File: config.mk
export PLATFORM = asap7
export DESIGN_NAME = mux_arbiter_4_flat
export DESIGN_NICKNAME = d
export VERILOG_FILES = /design/src/rtl/mux_arbiter_4_if.sv /design/src/rtl/mux_arbiter_4.sv /design/src/flat_wrapper.sv
export SDC_FILE = /design/constraint.sdc
export NUM_CORES = 1
export LEC_CHECK = 0
export BUFFER_PORTS_ARGS = -buffer_cell BUFx2_ASAP7_75t_R
export CAP_MARGIN = 20
export CORE_UTILIZATION = 53
export CORNER = WC
export CTS_CLUSTER_SIZE = 10
export DETAILED_ROUTE_END_ITERATION = 16
export GPL_TIMING_DRIVEN = 0
export PLACE_DENSITY = 0.75
export REMOVE_ABC_BUFFERS = 1
export SKIP_LAST_GASP = 1
export SLEW_MARGIN = 10
export SYNTH_ARGS = -nofsm -noshare
export SYNTH_HDL_FRONTEND = slang
export SYNTH_SLANG_ARGS = --single-unit
File: constraint.sdc
# times in ps, capacitances in fF
create_clock -name clk -period 490 [get_ports clk]
set_input_delay 98 -clock clk [delete_from_list [all_inputs] [get_ports clk]]
set_output_delay 98 -clock clk [all_outputs]
set_load 10 [all_outputs]
File: src/rtl/mux_arbiter_4_if.sv
// mux_arbiter_4_if: request/grant bus between four requesters, the arbiter and a 74153-style selector
interface mux_arbiter_4_if;
    logic [3:0] req;
    logic [3:0] gnt;
    logic [1:0] sel;
    logic       en_n;
    logic       busy;
    modport master (input req, output gnt, sel, en_n, busy);
    modport slave (output req, input gnt, sel, en_n, busy);
endinterface

File: src/rtl/mux_arbiter_4.sv
// mux_arbiter_4: round-robin owner of a shared 4:1 selector with glitch-safe sel/strobe sequencing
module mux_arbiter_4 #(
    parameter int HOLD_MAX = 8,
    parameter int HOLD_W   = 4
) (
    input  logic              clk,
    input  logic              rst,
    mux_arbiter_4_if.master   bus
);
    localparam logic [1:0] IDLE  = 2'd0;
    localparam logic [1:0] SETUP = 2'd1;
    localparam logic [1:0] GRANT = 2'd2;
    localparam logic [1:0] GAP   = 2'd3;
    localparam logic [HOLD_W-1:0] CNT_TOP = HOLD_W'(HOLD_MAX == 0 ? 0 : HOLD_MAX - 1);

    logic [1:0]        state_q, state_d;
    logic [1:0]        owner_q, owner_d;
    logic [1:0]        ptr_q, ptr_d;
    logic [HOLD_W-1:0] cnt_q, cnt_d;
    logic [3:0]        gnt_q, gnt_d;
    logic              en_n_q, en_n_d;
    logic              busy_q, busy_d;
    logic [1:0]        win;
    logic              held, preempt;

    function automatic logic [1:0] pick(input logic [3:0] r, input logic [1:0] p);
        pick = p;
        for (int i = 3; i >= 0; i--)
            if (r[p + 2'(i)]) pick = p + 2'(i);
    endfunction

    always_comb begin
        win     = pick(bus.req, ptr_q);
        held    = bus.req[owner_q];
        preempt = HOLD_MAX != 0 && cnt_q == CNT_TOP && |(bus.req & ~(4'b1 << owner_q));
        state_d = state_q;
        owner_d = owner_q;
        ptr_d   = ptr_q;
        cnt_d   = cnt_q;
        case (state_q)
            IDLE, GAP: begin
                state_d = |bus.req ? SETUP : IDLE;
                owner_d = |bus.req ? win : owner_q;
            end
            SETUP: begin
                state_d = held ? GRANT : IDLE;
                cnt_d   = '0;
            end
            default: begin
                state_d = (!held || preempt) ? GAP : GRANT;
                ptr_d   = (!held || preempt) ? owner_q + 2'd1 : ptr_q;
                cnt_d   = (cnt_q == CNT_TOP) ? cnt_q : cnt_q + 1'b1;
            end
        endcase
        // outputs are decoded from the next state so they leave the flops clean
        gnt_d  = state_d == GRANT ? 4'b1 << owner_d : 4'b0;
        en_n_d = state_d != GRANT;
        busy_d = state_d != IDLE;
    end

    always_ff @(posedge clk or posedge rst) begin
        if (rst) begin
            state_q <= IDLE;
            owner_q <= '0;
            ptr_q   <= '0;
            cnt_q   <= '0;
            gnt_q   <= '0;
            en_n_q  <= 1'b1;
            busy_q  <= 1'b0;
        end else begin
            state_q <= state_d;
            owner_q <= owner_d;
            ptr_q   <= ptr_d;
            cnt_q   <= cnt_d;
            gnt_q   <= gnt_d;
            en_n_q  <= en_n_d;
            busy_q  <= busy_d;
        end
    end

    assign bus.gnt  = gnt_q;
    assign bus.sel  = owner_q;
    assign bus.en_n = en_n_q;
    assign bus.busy = busy_q;
endmodule
File: src/flat_wrapper.sv
// flat-port wrapper written by rule: the top's interface ports become plain ports
module mux_arbiter_4_flat 
#(
    parameter int HOLD_MAX = 8,
    parameter int HOLD_W   = 4
)
  (clk, rst, bus_req, bus_gnt, bus_sel, bus_en_n, bus_busy);
  mux_arbiter_4_if bus_i ();
  input  logic clk;
  input  logic rst;
  input wire logic [$bits(bus_i.req)-1:0] bus_req;
  output wire logic [$bits(bus_i.gnt)-1:0] bus_gnt;
  output wire logic [$bits(bus_i.sel)-1:0] bus_sel;
  output wire logic [$bits(bus_i.en_n)-1:0] bus_en_n;
  output wire logic [$bits(bus_i.busy)-1:0] bus_busy;
  assign bus_i.req = bus_req;
  assign bus_gnt = bus_i.gnt;
  assign bus_sel = bus_i.sel;
  assign bus_en_n = bus_i.en_n;
  assign bus_busy = bus_i.busy;
  mux_arbiter_4 #(.HOLD_MAX(HOLD_MAX), .HOLD_W(HOLD_W)) u_core (.clk(clk), .rst(rst), .bus(bus_i));
endmodule
; Word-level counts from Yosys, hierarchy flattened
; Cells that the tools add are included.
[totals]
ramBits = 0
ff_bits = 16
in_bits = 6
out_inout_bits = 8
n_memories = 0
mem_bits_ro = 0
latch_bits = 0
[op_classes]
n_eq_ne = 6
n_reduce_logical = 11
n_mul = 0
n_mux = 23
magnitude_cmp = 5
n_div = 0
bitwise_logic = 4
addsub = 5
shift = 2
[ops]
columns = op, count
row1 = "< comparator 2 x 3 -> 1 bit, second input constant", 5
row2 = two-way mux 2 bit, 7
row3 = binary-select mux 1 bit (select 2 bit), 5
row4 = two-way mux 4 bit, 2
row5 = case mux 4 bit (2 select lines), 1
row6 = OR reduction 4 bit, 2
row7 = "left shift 1 x 2 -> 4 bit, first input constant", 2
row8 = two-way mux 1 bit, 7
row9 = "adder 2 x 1 -> 2 bit, second input constant", 2
row10 = "adder 2 bit, second input constant", 2
row11 = "adder 4 x 1 -> 4 bit, second input constant", 1
row12 = AND 4 bit, 1
row13 = "equality test 2 bit, second input constant", 2
row14 = "equality test 4 x 3 -> 1 bit, second input constant", 1
row15 = "!= test 2 bit, second input constant", 2
row16 = inverter 4 bit, 1
row17 = case mux 2 bit (2 select lines), 1
row18 = AND reduction 2 bit, 2
row19 = OR reduction 3 bit, 1
row20 = "equality test 2 x 1 -> 1 bit, second input constant", 1
row21 = zero test 2 bit, 1
row22 = inverter 1 bit, 2
row23 = nonzero test 2 bit, 1
row24 = OR reduction 2 bit, 1
row25 = other kinds (3), 3

; Logic depth before layout (Yosys ltp)
; Gate-level depths: netlist (run 1).
[depth]
depth_word = 11
depth_mapped = 8

; Least setup slack after synthesis (run 1)
; No wires, ideal clock.
[synth_path]
kind = reg-to-reg
startpoint = register u_core.owner_q[0], in the netlist u_core.bus.sel[0]
endpoint = register u_core.gnt_q[1], in the netlist u_core.bus.gnt[1]
setup_ps = 35.1
stages_incl_launch_ff = 7
path_buffers = 0
arrival_ps = 420.5
path_slack_ps = 34.4
path_cell_list = DFFASRHQNx1 > INVx2 > OA211x2 > NOR2x1 > AND2x2 > AO22x1 > AND3x2
[synth_between]
elab_chain_len = 10
word_cells_on_any_way = 17
classes_between = eq/ne (1) / shift (2) / mux (8) / bitwise (2) / reduce/logical (4)
[synth_rtl]
columns = item, line_no
row1 = from (decl), mux_arbiter_4.sv:17  ; logic [1:0] owner_q, owner_d;
row2 = from (signal assigned), mux_arbiter_4.sv:72  ; owner_q <= owner_d;
row3 = left shift 1 x 2 -> 4 bit, mux_arbiter_4.sv:35  ; preempt = HOLD_MAX != 0 && cnt_q == CNT_TOP && |(bus.req & ~(4'b1 << owner_q));
row4 = inverter 4 bit, mux_arbiter_4.sv:35
row5 = AND 4 bit, mux_arbiter_4.sv:35
row6 = OR reduction 4 bit, mux_arbiter_4.sv:35
row7 = logical AND 1 bit, mux_arbiter_4.sv:35
row8 = logical OR 1 bit, mux_arbiter_4.sv:50  ; state_d = (!held || preempt) ? GAP : GRANT;
row9 = two-way mux 1 bit, mux_arbiter_4.sv:50
row10 = case mux 2 bit (2 select lines), mux_arbiter_4.sv:40  ; case (state_q)
row11 = equality test 2 bit, mux_arbiter_4.sv:56  ; gnt_d = state_d == GRANT ? 4'b1 << owner_d : 4'b0;
row12 = two-way mux 4 bit (*), mux_arbiter_4.sv:56
row13 = net u_core.gnt_d[1], mux_arbiter_4.sv:20  ; logic [3:0] gnt_q, gnt_d;
row14 = to (signal assigned), mux_arbiter_4.sv:75  ; gnt_q <= gnt_d;
row15 = to (decl), mux_arbiter_4.sv:20
; The timed path passes the listed nets; every way through them passes the cells marked *. The select of a mux whose other input is x is not followed.
; A chain may end at the register's enable or synchronous reset.

; Final worst setup path (run 1)
[layout_path]
startpoint = register u_core.owner_q[1], in the netlist u_core.bus.sel[1]
endpoint = register u_core.gnt_q[3], in the netlist u_core.bus.gnt[3]
; The elaborated chain is that of the path after synthesis.

==> results of run 1 <==
sequential cells by signal, indices dropped and copies added (netlist names):
| name | flops |
|---|---|
| u_core.bus.gnt | 4 |
| u_core.cnt_q | 4 |
| u_core.bus.sel | 2 |
| u_core.ptr_q | 2 |
| u_core.state_q | 2 |
| u_core.bus.busy | 1 |
| u_core.bus.en_n | 1 |
final cells by class:
type                       instances  area, µm²  share of cell area (%)
sequential                        16       6.07                    34.9
timing repair buffer              13      0.948                    5.46
inverter                          26       1.22                    7.05
tap                               38       1.11                    6.38
multi-input combinational         67       6.93                    39.9
clock buffer                       4      0.394                    2.27
tie                               16      0.700                    4.03
how the worst min path moves through the flow:
stage / startpoint / end / depth (start not counted)
global placement: u_core.cnt_q[3] / u_core.cnt_q[2] / 1
floorplan: u_core.cnt_q[3] / u_core.cnt_q[2] / 1
global route: rst / u_core.cnt_q[2] / 2
CTS: rst / u_core.bus.busy / 2
finish: rst / u_core.bus.busy / 2
detailed placement: u_core.cnt_q[3] / u_core.cnt_q[2] / 1
worst max-delay path, cell delays in order (launching register included):
cell and delay, ps:
DFFASRHQNx1_ASAP7_75t_R 149, OR2x2_ASAP7_75t_R 59, OR4x1_ASAP7_75t_R 59, INVx1_ASAP7_75t_R 15, OR4x2_ASAP7_75t_R 32, AO22x1_ASAP7_75t_R 55, AND3x2_ASAP7_75t_R 51
metrics by stage:
| step | setup slack [ps] | area, µm² | util (%) |
|---|---|---|---|
| after global routing | 35.3 | 17.4 | 64.0 |
| after floorplan | 34.4 | 14.9 | - |
| after global placement | 43.3 | 17.0 | 62.5 |
| after CTS | 46.3 | 17.4 | 64.0 |
| final | 45.6 | 17.4 | 64.0 |
| after detailed placement | 41.2 | 17.0 | 62.5 |
layer usage:
metal / wire length [µm] / vias to the layer above / GRT usage, %
M2: 83 / 572 / 12.0
M4: 23 / 5 / 1.77
M6: 0 / 0 / 0
M5: 7 / 0 / 2.39
M7: 0 / - / 0
M3: 117 / 57 / 12.1
M1: - / 425 / -
logic make-up after synthesis:
| family | synth area share (%) |
|---|---|
| compound gates | 17.5 |
| other cells | 0.290 |
| simple gates | 26.5 |
| xor+xnor | 1.06 |
| flops | 40.2 |
| fa+ha+maj | 0.870 |
| buf+inv | 13.5 |
Yosys cell counts (4+ instances only):
library cell / instances
AND3x1_ASAP7_75t_R: 5
AO21x1_ASAP7_75t_R: 6
BUFx2_ASAP7_75t_R: 4
DFFASRHQNx1_ASAP7_75t_R: 16
INVx1_ASAP7_75t_R: 22
NAND2x1_ASAP7_75t_R: 5
NOR2x1_ASAP7_75t_R: 5
OA21x2_ASAP7_75t_R: 5
OR3x1_ASAP7_75t_R: 4
OR4x1_ASAP7_75t_R: 9
report_power, final:
group          internal [mW]  leakage, nW  switching (mW)  total [mW]
logic                 0.0455          110          0.0666       0.112
clock network         0.0103         6.13         0.00892      0.0192
registers             0.0452         36.0          0.0168      0.0621
==> results.txt, run 1 <==
The run gives 0 as the final-report hold violation count. The overflow left after global routing came out at 0. The final critical-path share of the clock period works out to 90.7%.

Summed over all failing endpoints, the final setup total negative slack is 0 ps. The first global-routing pass estimated 392 µm of wire. The number of distinct standard cells referenced by the synthesized netlist is 32.

The average cell area after synthesis was 0.128 µm²; the die area was 53.8 µm². For the pin with the worst max-slew slack, the measured transition is 198 ps. Yosys attributes the largest share of cell area to DFFASRHQNx1_ASAP7_75t_R (40%), INVx1_ASAP7_75t_R (6.4%), OR4x1_ASAP7_75t_R (6.1%).

Cells with a size suffix above 1 make up 30.3% of the layout. STA classifies the critical path endpoint as a register. The floorplan has 19 rows. In this run the count of I/O pins placed on the die edge is 14. For the total inserted antenna cells, the log shows 0.

HPWL reported at the end of detailed placement: 184 µm. Setup repair after global routing left no endpoint under its margin. The number of flip-flops and latches in the synthesized netlist is 16, and the routed wire length per instance is 1.29 µm. The worst-case IR drop observed on VDD is 0.00604 V. The share of flip-flops with an asynchronous set or reset works out to 100%. After detailed routing, the number of remaining DRC violations is 0. The worst setup path is launched from a register.

The logs give 1 for the count of yosys warnings during synthesis and 3 for the number of buffers created by CTS. Of all nets on the critical path, the largest fanout is 9. TritonCTS built the clock tree. The floorplan step defined a core boundary enclosing 27.1 µm².

The number of fillers in the final layout is 153. At the end of routability-driven placement, the weighted congestion stood at 0.479. Clock tree synthesis selected as its root buffer the cell BUFx2_ASAP7_75t_R. Setup violations remaining at the end of the flow were counted as 0. Wires add up to 232 µm. The clock reaches the later pin of the worst-skew pair after 64 ps. For the worst flop-to-flop path, the logic depth is 6. The time the final worst path needs with I/O delays and setup works out to 444 ps.

The number of iterations in the first detailed-routing pass is 3, and the top-area cell type share of the netlist area is 40.2%. Most common library cell in the layout ignoring fill and taps: INVx1_ASAP7_75t_R. Derived from the worst setup path, the maximum achievable clock frequency is 2250 MHz.

In this run the worst setup path terminates at u_core.bus.gnt[3]. The worst setup path is of the reg -> reg kind. Pin count of the biggest net entering global routing: 17. The cell count after synthesis came out at 118. Counting every sink on the clock net gives 16.

The count of placed standard cells including taps was 176; the number of resized instances in the post-cts repair step was 0. The initial utilization of the core area, before any placement, comes to 55.5%. Power spread over the standard cell area amounts to 11,100 nW/µm². The via-per-instance ratio is 5.88. Leaving out fill and tap cells, the most frequent cells in the layout are INVx1_ASAP7_75t_R (22), BUFx2_ASAP7_75t_R (16), DFFASRHQNx1_ASAP7_75t_R (16), TIEHIx1_ASAP7_75t_R (16), OR4x1_ASAP7_75t_R (9). Clock skew on the completed layout was measured at 5.51 ps.

The net total in the final layout came out at 149. For the number of global-route vias before repair, the log shows 973. The H-tree depth reported by CTS was 1.

Max-capacitance violation count: 0. The worst register-to-register path ends at u_core.bus.gnt[3]. Flip-flop cell with the highest count after synthesis: DFFASRHQNx1_ASAP7_75t_R. Relative to the synthesized area, the layout overhead comes to 15.2%. Count of routing violations after the opening detailed-route iteration: 45. In this run the worst setup path begins at u_core.bus.sel[1]. Post-CTS timing repair inserted 0 buffers for setup. The tightest min-delay check is of the in -> async type. The overall power consumption is 0.193 mW.

The max-slew violation count was 0. The total number of vias was 1,059; the total track usage was 5.78%. For the data arrival at the endpoint of the critical path, the log shows 485 ps.

Clock-pin slew was measured on the worst setup and hold paths at 41 ps. The final hold slack came out at 75.0 ps. Input and output buffers added on the ports amount to 13. DFFASRHQNx1_ASAP7_75t_R takes more of the synthesized area than any other cell. In this run the critical register-to-register path is launched from u_core.bus.sel[1]. The die boundary width is 7.33 µm. Data on the critical path is required at its endpoint by 531 ps. In this run the vertical extent of the chip is 7.33 µm. In this run the static leakage power is 152 nW.

Counting along the longest clock path gives a buffer depth of 2. The remaining max-slew budget at the tightest pin is 38.0%. For the synthesized area, the log shows 15.1 µm². The flow ran to the end, and the final reports show no timing, DRC or antenna violations. The count of cells in the finished layout, fillers not included, comes to 180.

The proportion of synthesized chip area in sequential cells is 40.2%, and the hold buffer count at CTS is 0. The count of nets left with antenna violations once routing finished came out at 0. Setup slack on the worst reg-to-reg path comes out at 46 ps.
Power figures use the tool's default switching activity.
==> inputs of run 2 (changes only) <==
--- a/config.mk
+++ b/config.mk
@@ -5,14 +5,15 @@
 export SDC_FILE = /design/constraint.sdc
 export NUM_CORES = 1
 export LEC_CHECK = 0
-export BUFFER_PORTS_ARGS = -buffer_cell BUFx2_ASAP7_75t_R
 export CAP_MARGIN = 20
 export CORE_UTILIZATION = 53
 export CORNER = WC
+export CTS_CLUSTER_DIAMETER = 25
 export CTS_CLUSTER_SIZE = 10
 export DETAILED_ROUTE_END_ITERATION = 16
+export DONT_BUFFER_PORTS = 1
 export GPL_TIMING_DRIVEN = 0
-export PLACE_DENSITY = 0.75
+export PLACE_DENSITY_LB_ADDON = 0.2
 export REMOVE_ABC_BUFFERS = 1
 export SKIP_LAST_GASP = 1
 export SLEW_MARGIN = 10
==> run 2 against run 1 <==
Count of clock-buffer cells in the layout unchanged. Critical path type unchanged. Clock skew down 0.17 ps. Flip-flop and latch count unchanged. Hold slack worse by 25 ps. Power down 2.3%. Clock power about the same. Final cell count down 6.1%. Sequential power down 5.8%. Critical path depth up 1. Highest routed layer unchanged. Fmax down 0.67%. Sequential share of layout area up 1.5 points.
==> results.txt, run 2 (synthesis gave the netlist of run 1 again) <==
The flow ran to the end, and the final reports show no timing, DRC or antenna violations. Residual DRC count: 0. In this run, CTS created clock tree buffers numbering 3.

The logs give 1 for the H-tree depth reported by CTS and 43 ps for the register-to-register setup slack. After detailed routing, the average wire length per cell comes to 1.35 µm. The clock reaches the later pin of the worst-skew pair after 63 ps.

The die is 7.33 µm tall. In this run the worst path has a maximum fanout of 6. The tools report the kind of launch point of the worst setup path as a register.

The total overflow left after global routing is 0. The clock input transition at the sequential cells of the worst setup and hold paths works out to 42 ps. CTS placed an instance of BUFx2_ASAP7_75t_R at the clock tree root. Time the final worst path needs with I/O delays and setup: 447 ps.

The run gives 149 as the number of fillers in the final layout. The worst hold path belongs to the class in -> async. For this run, the post-layout net count is 138. The tools report the worst flop-to-flop path endpoint as u_core.bus.gnt[3]. The number of resized instances in the post-cts repair step is 0. The final clock skew is 5.34 ps. Counting every sink on the clock net gives 16. The logs give 17 for the pin count of the biggest net entering global routing and 2240 MHz for the maximum clock frequency.

In this run the count of I/O pins placed on the die edge is 14. The initial cell density of the core came out at 55.5%. The detail route stage leaves a number of antenna-violating nets equal to 0. The worst setup path is of the reg -> reg kind. The hold buffer count at CTS is 0, and the count of routing violations after the opening detailed-route iteration is 25. The first global-routing pass estimated 399 µm of wire.

The die area came out at 53.8 µm². The buffer levels on the longest clock path was 2. The remaining max-slew budget at the tightest pin came out at 36.7%. STA classifies the critical path endpoint as a register. Total number of vias: 1,001. The most common library cell in the layout ignoring fill and taps was INVx1_ASAP7_75t_R. For the final routed database, the setup TNS stands at 0 ps.

The cell area reported after detailed placement is 16.0 µm². Input and output buffers added on the ports amount to 0. In the layout the commonest cells are INVx1_ASAP7_75t_R (22), DFFASRHQNx1_ASAP7_75t_R (16), TIEHIx1_ASAP7_75t_R (16).

Data on the critical path arrives at its endpoint at 488 ps. At the pin with the least slew margin, the transition time is 202 ps. The worst path uses 91.3% of the clock period. The tools report the largest voltage drop on the vdd net as 0.00639 V. The post-route netlist has 24.4% of its cells at a drive strength greater than 1. Routability-driven placement finished with a final weighted congestion of 0.497. The logs give 175 µm for the HPWL reported at the end of detailed placement and 0 for the max-capacitance violation count. Setup repair after global routing left no endpoint under its margin. TritonCTS built the clock tree. For the worst flop-to-flop path, the logic depth is 7. Setup violations remaining at the end of the flow were counted as 0. The via-per-instance ratio came out at 5.92. Total track usage: 5.87%. The required time at the worst-slack endpoint came out at 530 ps.

The tools report the end point of the critical path as u_core.bus.gnt[3]. For this design the ratio of total power to cell area is 11,400 nW/µm². The max-slew violation count was 0; the standby leakage power was 140 nW. The logs give 19 for the number of core rows and 16.6 µm² for the post-route cell area.

The area growth from synthesis to layout is 10.3%. The die boundary width is 7.33 µm. For this run, the detailed router's first-pass iteration total came to 3. The total inserted antenna cells is 0. The tools report the reg-to-reg startpoint as u_core.ptr_q[0].

In this run the worst setup path begins at u_core.ptr_q[0]. The core region is 27.1 µm². The run gives 931 as the number of global-route vias before repair.

Summed over all layers, the routed wires come to 228 µm. For the final-report hold violation count, the log shows 0.
run 2: cell count changes in the layout (fill, tap and decap cells not counted):
cell                before  now
BUFx2_ASAP7_75t_R       16    4
BUFx6f_ASAP7_75t_R       0    1
run 2: layer usage:
metal	vias up	part of all wire [%]	wire, µm	global-route usage [%]
M1	403	-	-	-
M2	542	38	86	13.6
M3	50	49	111	11.1
M4	6	10	23	1.85
M5	0	3.1	7	2.30
M6	0	0	0	0
M7	-	0	0	0
run 2: layout make-up:
type | count | area [µm²] | share of cell area, %
tie | 16 | 0.700 | 4.21
inverter | 26 | 1.22 | 7.36
multi-input combinational | 67 | 6.93 | 41.6
sequential | 16 | 6.07 | 36.5
tap | 38 | 1.11 | 6.66
clock buffer | 4 | 0.394 | 2.37
timing repair buffer | 2 | 0.219 | 1.31
run 2: worst min path at each step:
stage                               start                end  slack (ps)  cells past startpoint
final                                 rst    u_core.cnt_q[2]          50                      1
after global routing                  rst  u_core.bus.sel[0]          57                      1
after CTS                             rst    u_core.cnt_q[2]          52                      1
after detailed placement  u_core.cnt_q[3]    u_core.cnt_q[2]         110                      1
after global placement    u_core.cnt_q[3]    u_core.cnt_q[2]         109                      1
after floorplan           u_core.cnt_q[3]    u_core.cnt_q[2]         103                      1
run 2: power breakdown:
| part | switching, mW | internal [mW] | leakage, nW |
|---|---|---|---|
| registers | 0.0132 | 0.0452 | 36.0 |
| logic | 0.0686 | 0.0426 | 98.0 |
| clock network | 0.00889 | 0.0103 | 6.13 |
| total | 0.0907 | 0.0981 | 140 |
run 2: repair_timing:
| action | CTS | global route |
|---|---|---|
| endpoints found under the hold margin | 0 | 0 |
| setup buffers | 1 | 1 |
| setup endpoints to repair | 2 | 2 |
run 2: per-stage QoR:
step           power (mW)  setup slack (ps)  util [%]  instances  hold WS (ps)
3_5_place_dp        0.167             -4.04      59.0        163           110
3_3_place_gp        0.166              1.76      59.0        163           109
6_report            0.189              42.6      61.3        169          49.9
5_1_grt             0.196              29.5      61.3        169          56.6
4_1_cts             0.187              9.07      60.7        168          52.2
2_1_floorplan       0.158              34.4         -        125           103
run 2: worst max-delay path, stage by stage (launching register included):
cell	delay, ps
DFFASRHQNx1_ASAP7_75t_R	122
INVx1_ASAP7_75t_R	52
OR4x1_ASAP7_75t_R	63
AND4x1_ASAP7_75t_R	35
AND4x1_ASAP7_75t_R	29
AO221x2_ASAP7_75t_R	65
INVx4_ASAP7_75t_R	16
AND3x2_ASAP7_75t_R	41
==> inputs of run 3 (changes only) <==
--- a/config.mk
+++ b/config.mk
@@ -8,6 +8,7 @@
 export CAP_MARGIN = 20
 export CORE_UTILIZATION = 53
 export CORNER = WC
+export CTS_BUF_LIST = BUFx4_ASAP7_75t_R BUFx8_ASAP7_75t_R
 export CTS_CLUSTER_DIAMETER = 25
 export CTS_CLUSTER_SIZE = 10
 export DETAILED_ROUTE_END_ITERATION = 16
==> run 3 against run 2 <==
Setup slack gained 2.0 ps. Flip-flop and latch count unchanged. Fmax is 0.46% higher. Count of clock-buffer cells in the layout unchanged. Via count up 1.7%. Hold slack worse by 1.1 ps. Critical endpoint unchanged.
==> results.txt, run 3 (synthesis gave the netlist of run 1 again) <==
The number of resized instances in the post-cts repair step was 0; the cell area reported after detailed placement was 16.0 µm². The worst-path cell with the longest stage delay is DFFASRHQNx1_ASAP7_75t_R. Setup repair after global routing left no endpoint under its margin.

The run gives 19 as the number of core rows. The count of routing violations after the opening detailed-route iteration is 25, and the HPWL reported at the end of detailed placement is 175 µm. Once layout is done, the placed cells without fillers occupy 16.7 µm².

Across the VDD grid, the largest voltage drop is 0.00644 V. The run gives 169 as the final standard cell count with taps included and fillers excluded. The max-slew violation count is 0. In this run the tightest slew margin relative to its limit is 36.5%. In this design, the critical path's most frequently occurring cell is AND4x1_ASAP7_75t_R. The worst setup path is of the reg -> reg kind.

Across all register-to-register paths, the minimum setup slack is 45 ps. The standby leakage power is 142 nW, and the number of cells on the worst reg-to-reg path is 7. Cell internal power was estimated by the tool at 0.102 mW. The floorplan step set the die width to 7.33 µm. The tools report the worst flop-to-flop path endpoint as u_core.bus.gnt[3].

After layout, the design draws a total of 0.193 mW. The total net switching power was 0.0905 mW; the final critical-path share of the clock period was 90.9%. The logs give 0 for the hold buffer count at CTS and 0 for the overflow left after global routing. No sink is reached through more buffers than the 2 on the longest clock path. Counting the buffers created by CTS gives 3. Entering global routing, the biggest net connects 17 pins.

The net switching fraction of the power is 47.0%. Final hold slack: 48.8 ps. The top cell types in the final layout, fill and taps aside, are INVx1_ASAP7_75t_R (22), DFFASRHQNx1_ASAP7_75t_R (16), TIEHIx1_ASAP7_75t_R (16). Leaving out fill and tap cells, the most frequent cell in the layout is INVx1_ASAP7_75t_R. The reg-to-reg startpoint is u_core.ptr_q[0]. The transition time of the tightest slew-check pin came out at 203 ps. Combinational cells account for 57.6% of the total power. Across all layers, the routed design uses 1,018 vias. The smallest clock period supported by the final layout is computed as 445 ps.

For the worst-skew pair, the clock arrives at the later sink with an insertion delay of 71 ps. STA puts the critical path data required time at 536 ps. The tools report the setup violation total in the final timing report as 0. The tools report the routability congestion estimate from global placement as 0.497. The first detailed-routing pass took 2 iterations. Global routing consumed, over all layers together, 5.88% of the routing resources. For the clock sink count, the log shows 16.

In this run the clock root is driven by a BUFx4_ASAP7_75t_R. Area of the core: 27.1 µm². The run gives 0 as the final-report hold violation count.

The number of global-route vias before repair is 929, and the routed wire length per instance is 1.36 µm. The via-per-instance ratio was 6.02. Clock input transition at the sequential cells of the worst setup and hold paths: 28 ps. The data arrival at the endpoint of the critical path was 491 ps; the residual DRC count was 0. H-tree depth reported by CTS: 1. On the final layout, the worst clock skew is 3.20 ps.

The critical path goes through INVx1, OR4x1, AND4x1, AND4x1, AO221x2, INVx4, AND3x2. Static timing analysis puts the maximum clock frequency at 2250 MHz. The repair_antennas step left the layout with diodes totalling 0. Die area: 53.8 µm². Kind of launch point of the worst setup path: a register. Once the floorplan was initialized, standard cells occupied 55.5% of the core. Of all nets on the critical path, the largest fanout is 6.

In this run the tool buffered the top-level ports with 0 buffer cells. The die boundary height was 7.33 µm; the net total in the final layout was 138. STA classifies the critical path endpoint as a register. The count of boundary I/O pins is 14, and the count of placed standard cells including taps is 163.

TritonCTS built the clock tree. Of the total power, registers draw 30.5%. The first-pass GRT wire length was 400 µm; the max-capacitance violation count was 0. The run finished with clean final reports. Number of nets with antenna violations after detailed routing: 0.

The share of cells above drive strength 1 came out at 24.4%. Class of the worst hold path: in -> async. Dividing total power by cell area gives a power density of 11,500 nW/µm².

The clock network accounts for 11.8% of the total power. The delay contributed by the slowest stage of the critical path is 118 ps, and the total wire length after detailed routing is 229 µm. From synthesis to final layout, the design area changed by 10.9%.
run 3: layer usage:
metal	vias up	share of wire (%)	global-route usage [%]	wire [µm]
M1	403	-	-	-
M2	557	38	13.6	88
M3	52	48	11.2	110
M4	6	10	1.85	23
M5	0	3.1	2.30	7
M6	0	0	0	0
M7	-	0	0	0
run 3: layout make-up:
cell class	instances	area (µm²)
clock buffers	4	0.481
fillers	152	10.4
inverters	26	1.22
multi-input cells	67	6.93
flip-flops and latches	16	6.07
well taps	38	1.11
tie cells	16	0.700
repair buffers	2	0.219
run 3: what timing repair did:
action / CTS / global route
endpoints found under the setup margin: 2 / 2
gates cloned: 0 / 0
endpoints found under the hold margin: 0 / 0
setup buffers: 1 / 1
run 3: power by group through the flow:
| stage | registers (mW) | clock network, mW | logic [mW] |
|---|---|---|---|
| 6_report | 0.0588 | 0.0228 | 0.111 |
| 5_1_grt | 0.0595 | 0.0238 | 0.117 |
| 4_1_cts | 0.0607 | 0.0231 | 0.107 |
| 3_5_place_dp | 0.0628 | 0 | 0.104 |
| 3_3_place_gp | 0.0626 | 0 | 0.103 |
| 2_1_floorplan | 0.0601 | 0 | 0.0978 |
run 3: worst max-delay path by stage:
| stage | from | to | slack (ps) | depth (start not counted) |
|---|---|---|---|---|
| after detailed placement | u_core.bus.sel[0] | u_core.bus.gnt[3] | -4 | 6 |
| after global routing | u_core.bus.sel[0] | u_core.bus.gnt[3] | 31 | 7 |
| after CTS | u_core.bus.sel[1] | u_core.bus.gnt[3] | 11 | 6 |
| final | u_core.ptr_q[0] | u_core.bus.gnt[3] | 45 | 7 |
| after global placement | u_core.bus.sel[0] | u_core.bus.gnt[3] | 2 | 6 |
| after floorplan | u_core.bus.sel[0] | u_core.bus.gnt[1] | 34 | 6 |
run 3: stage by stage:
| stage | util (%) | TNS (ps) | setup slack [ps] |
|---|---|---|---|
| 2_1_floorplan | - | 0 | 34.4 |
| 3_3_place_gp | 59.0 | 0 | 1.76 |
| 3_5_place_dp | 59.0 | -7.09 | -4.04 |
| 4_1_cts | 61.1 | 0 | 10.9 |
| 5_1_grt | 61.6 | 0 | 31.1 |
| 6_report | 61.6 | 0 | 44.6 |
run 3: critical path: cells and delay by family, from the launching register on:
kind	cells	cell delay, ps
compound gates	1	65
flops	1	118
buf+inv	2	68
simple gates	4	168
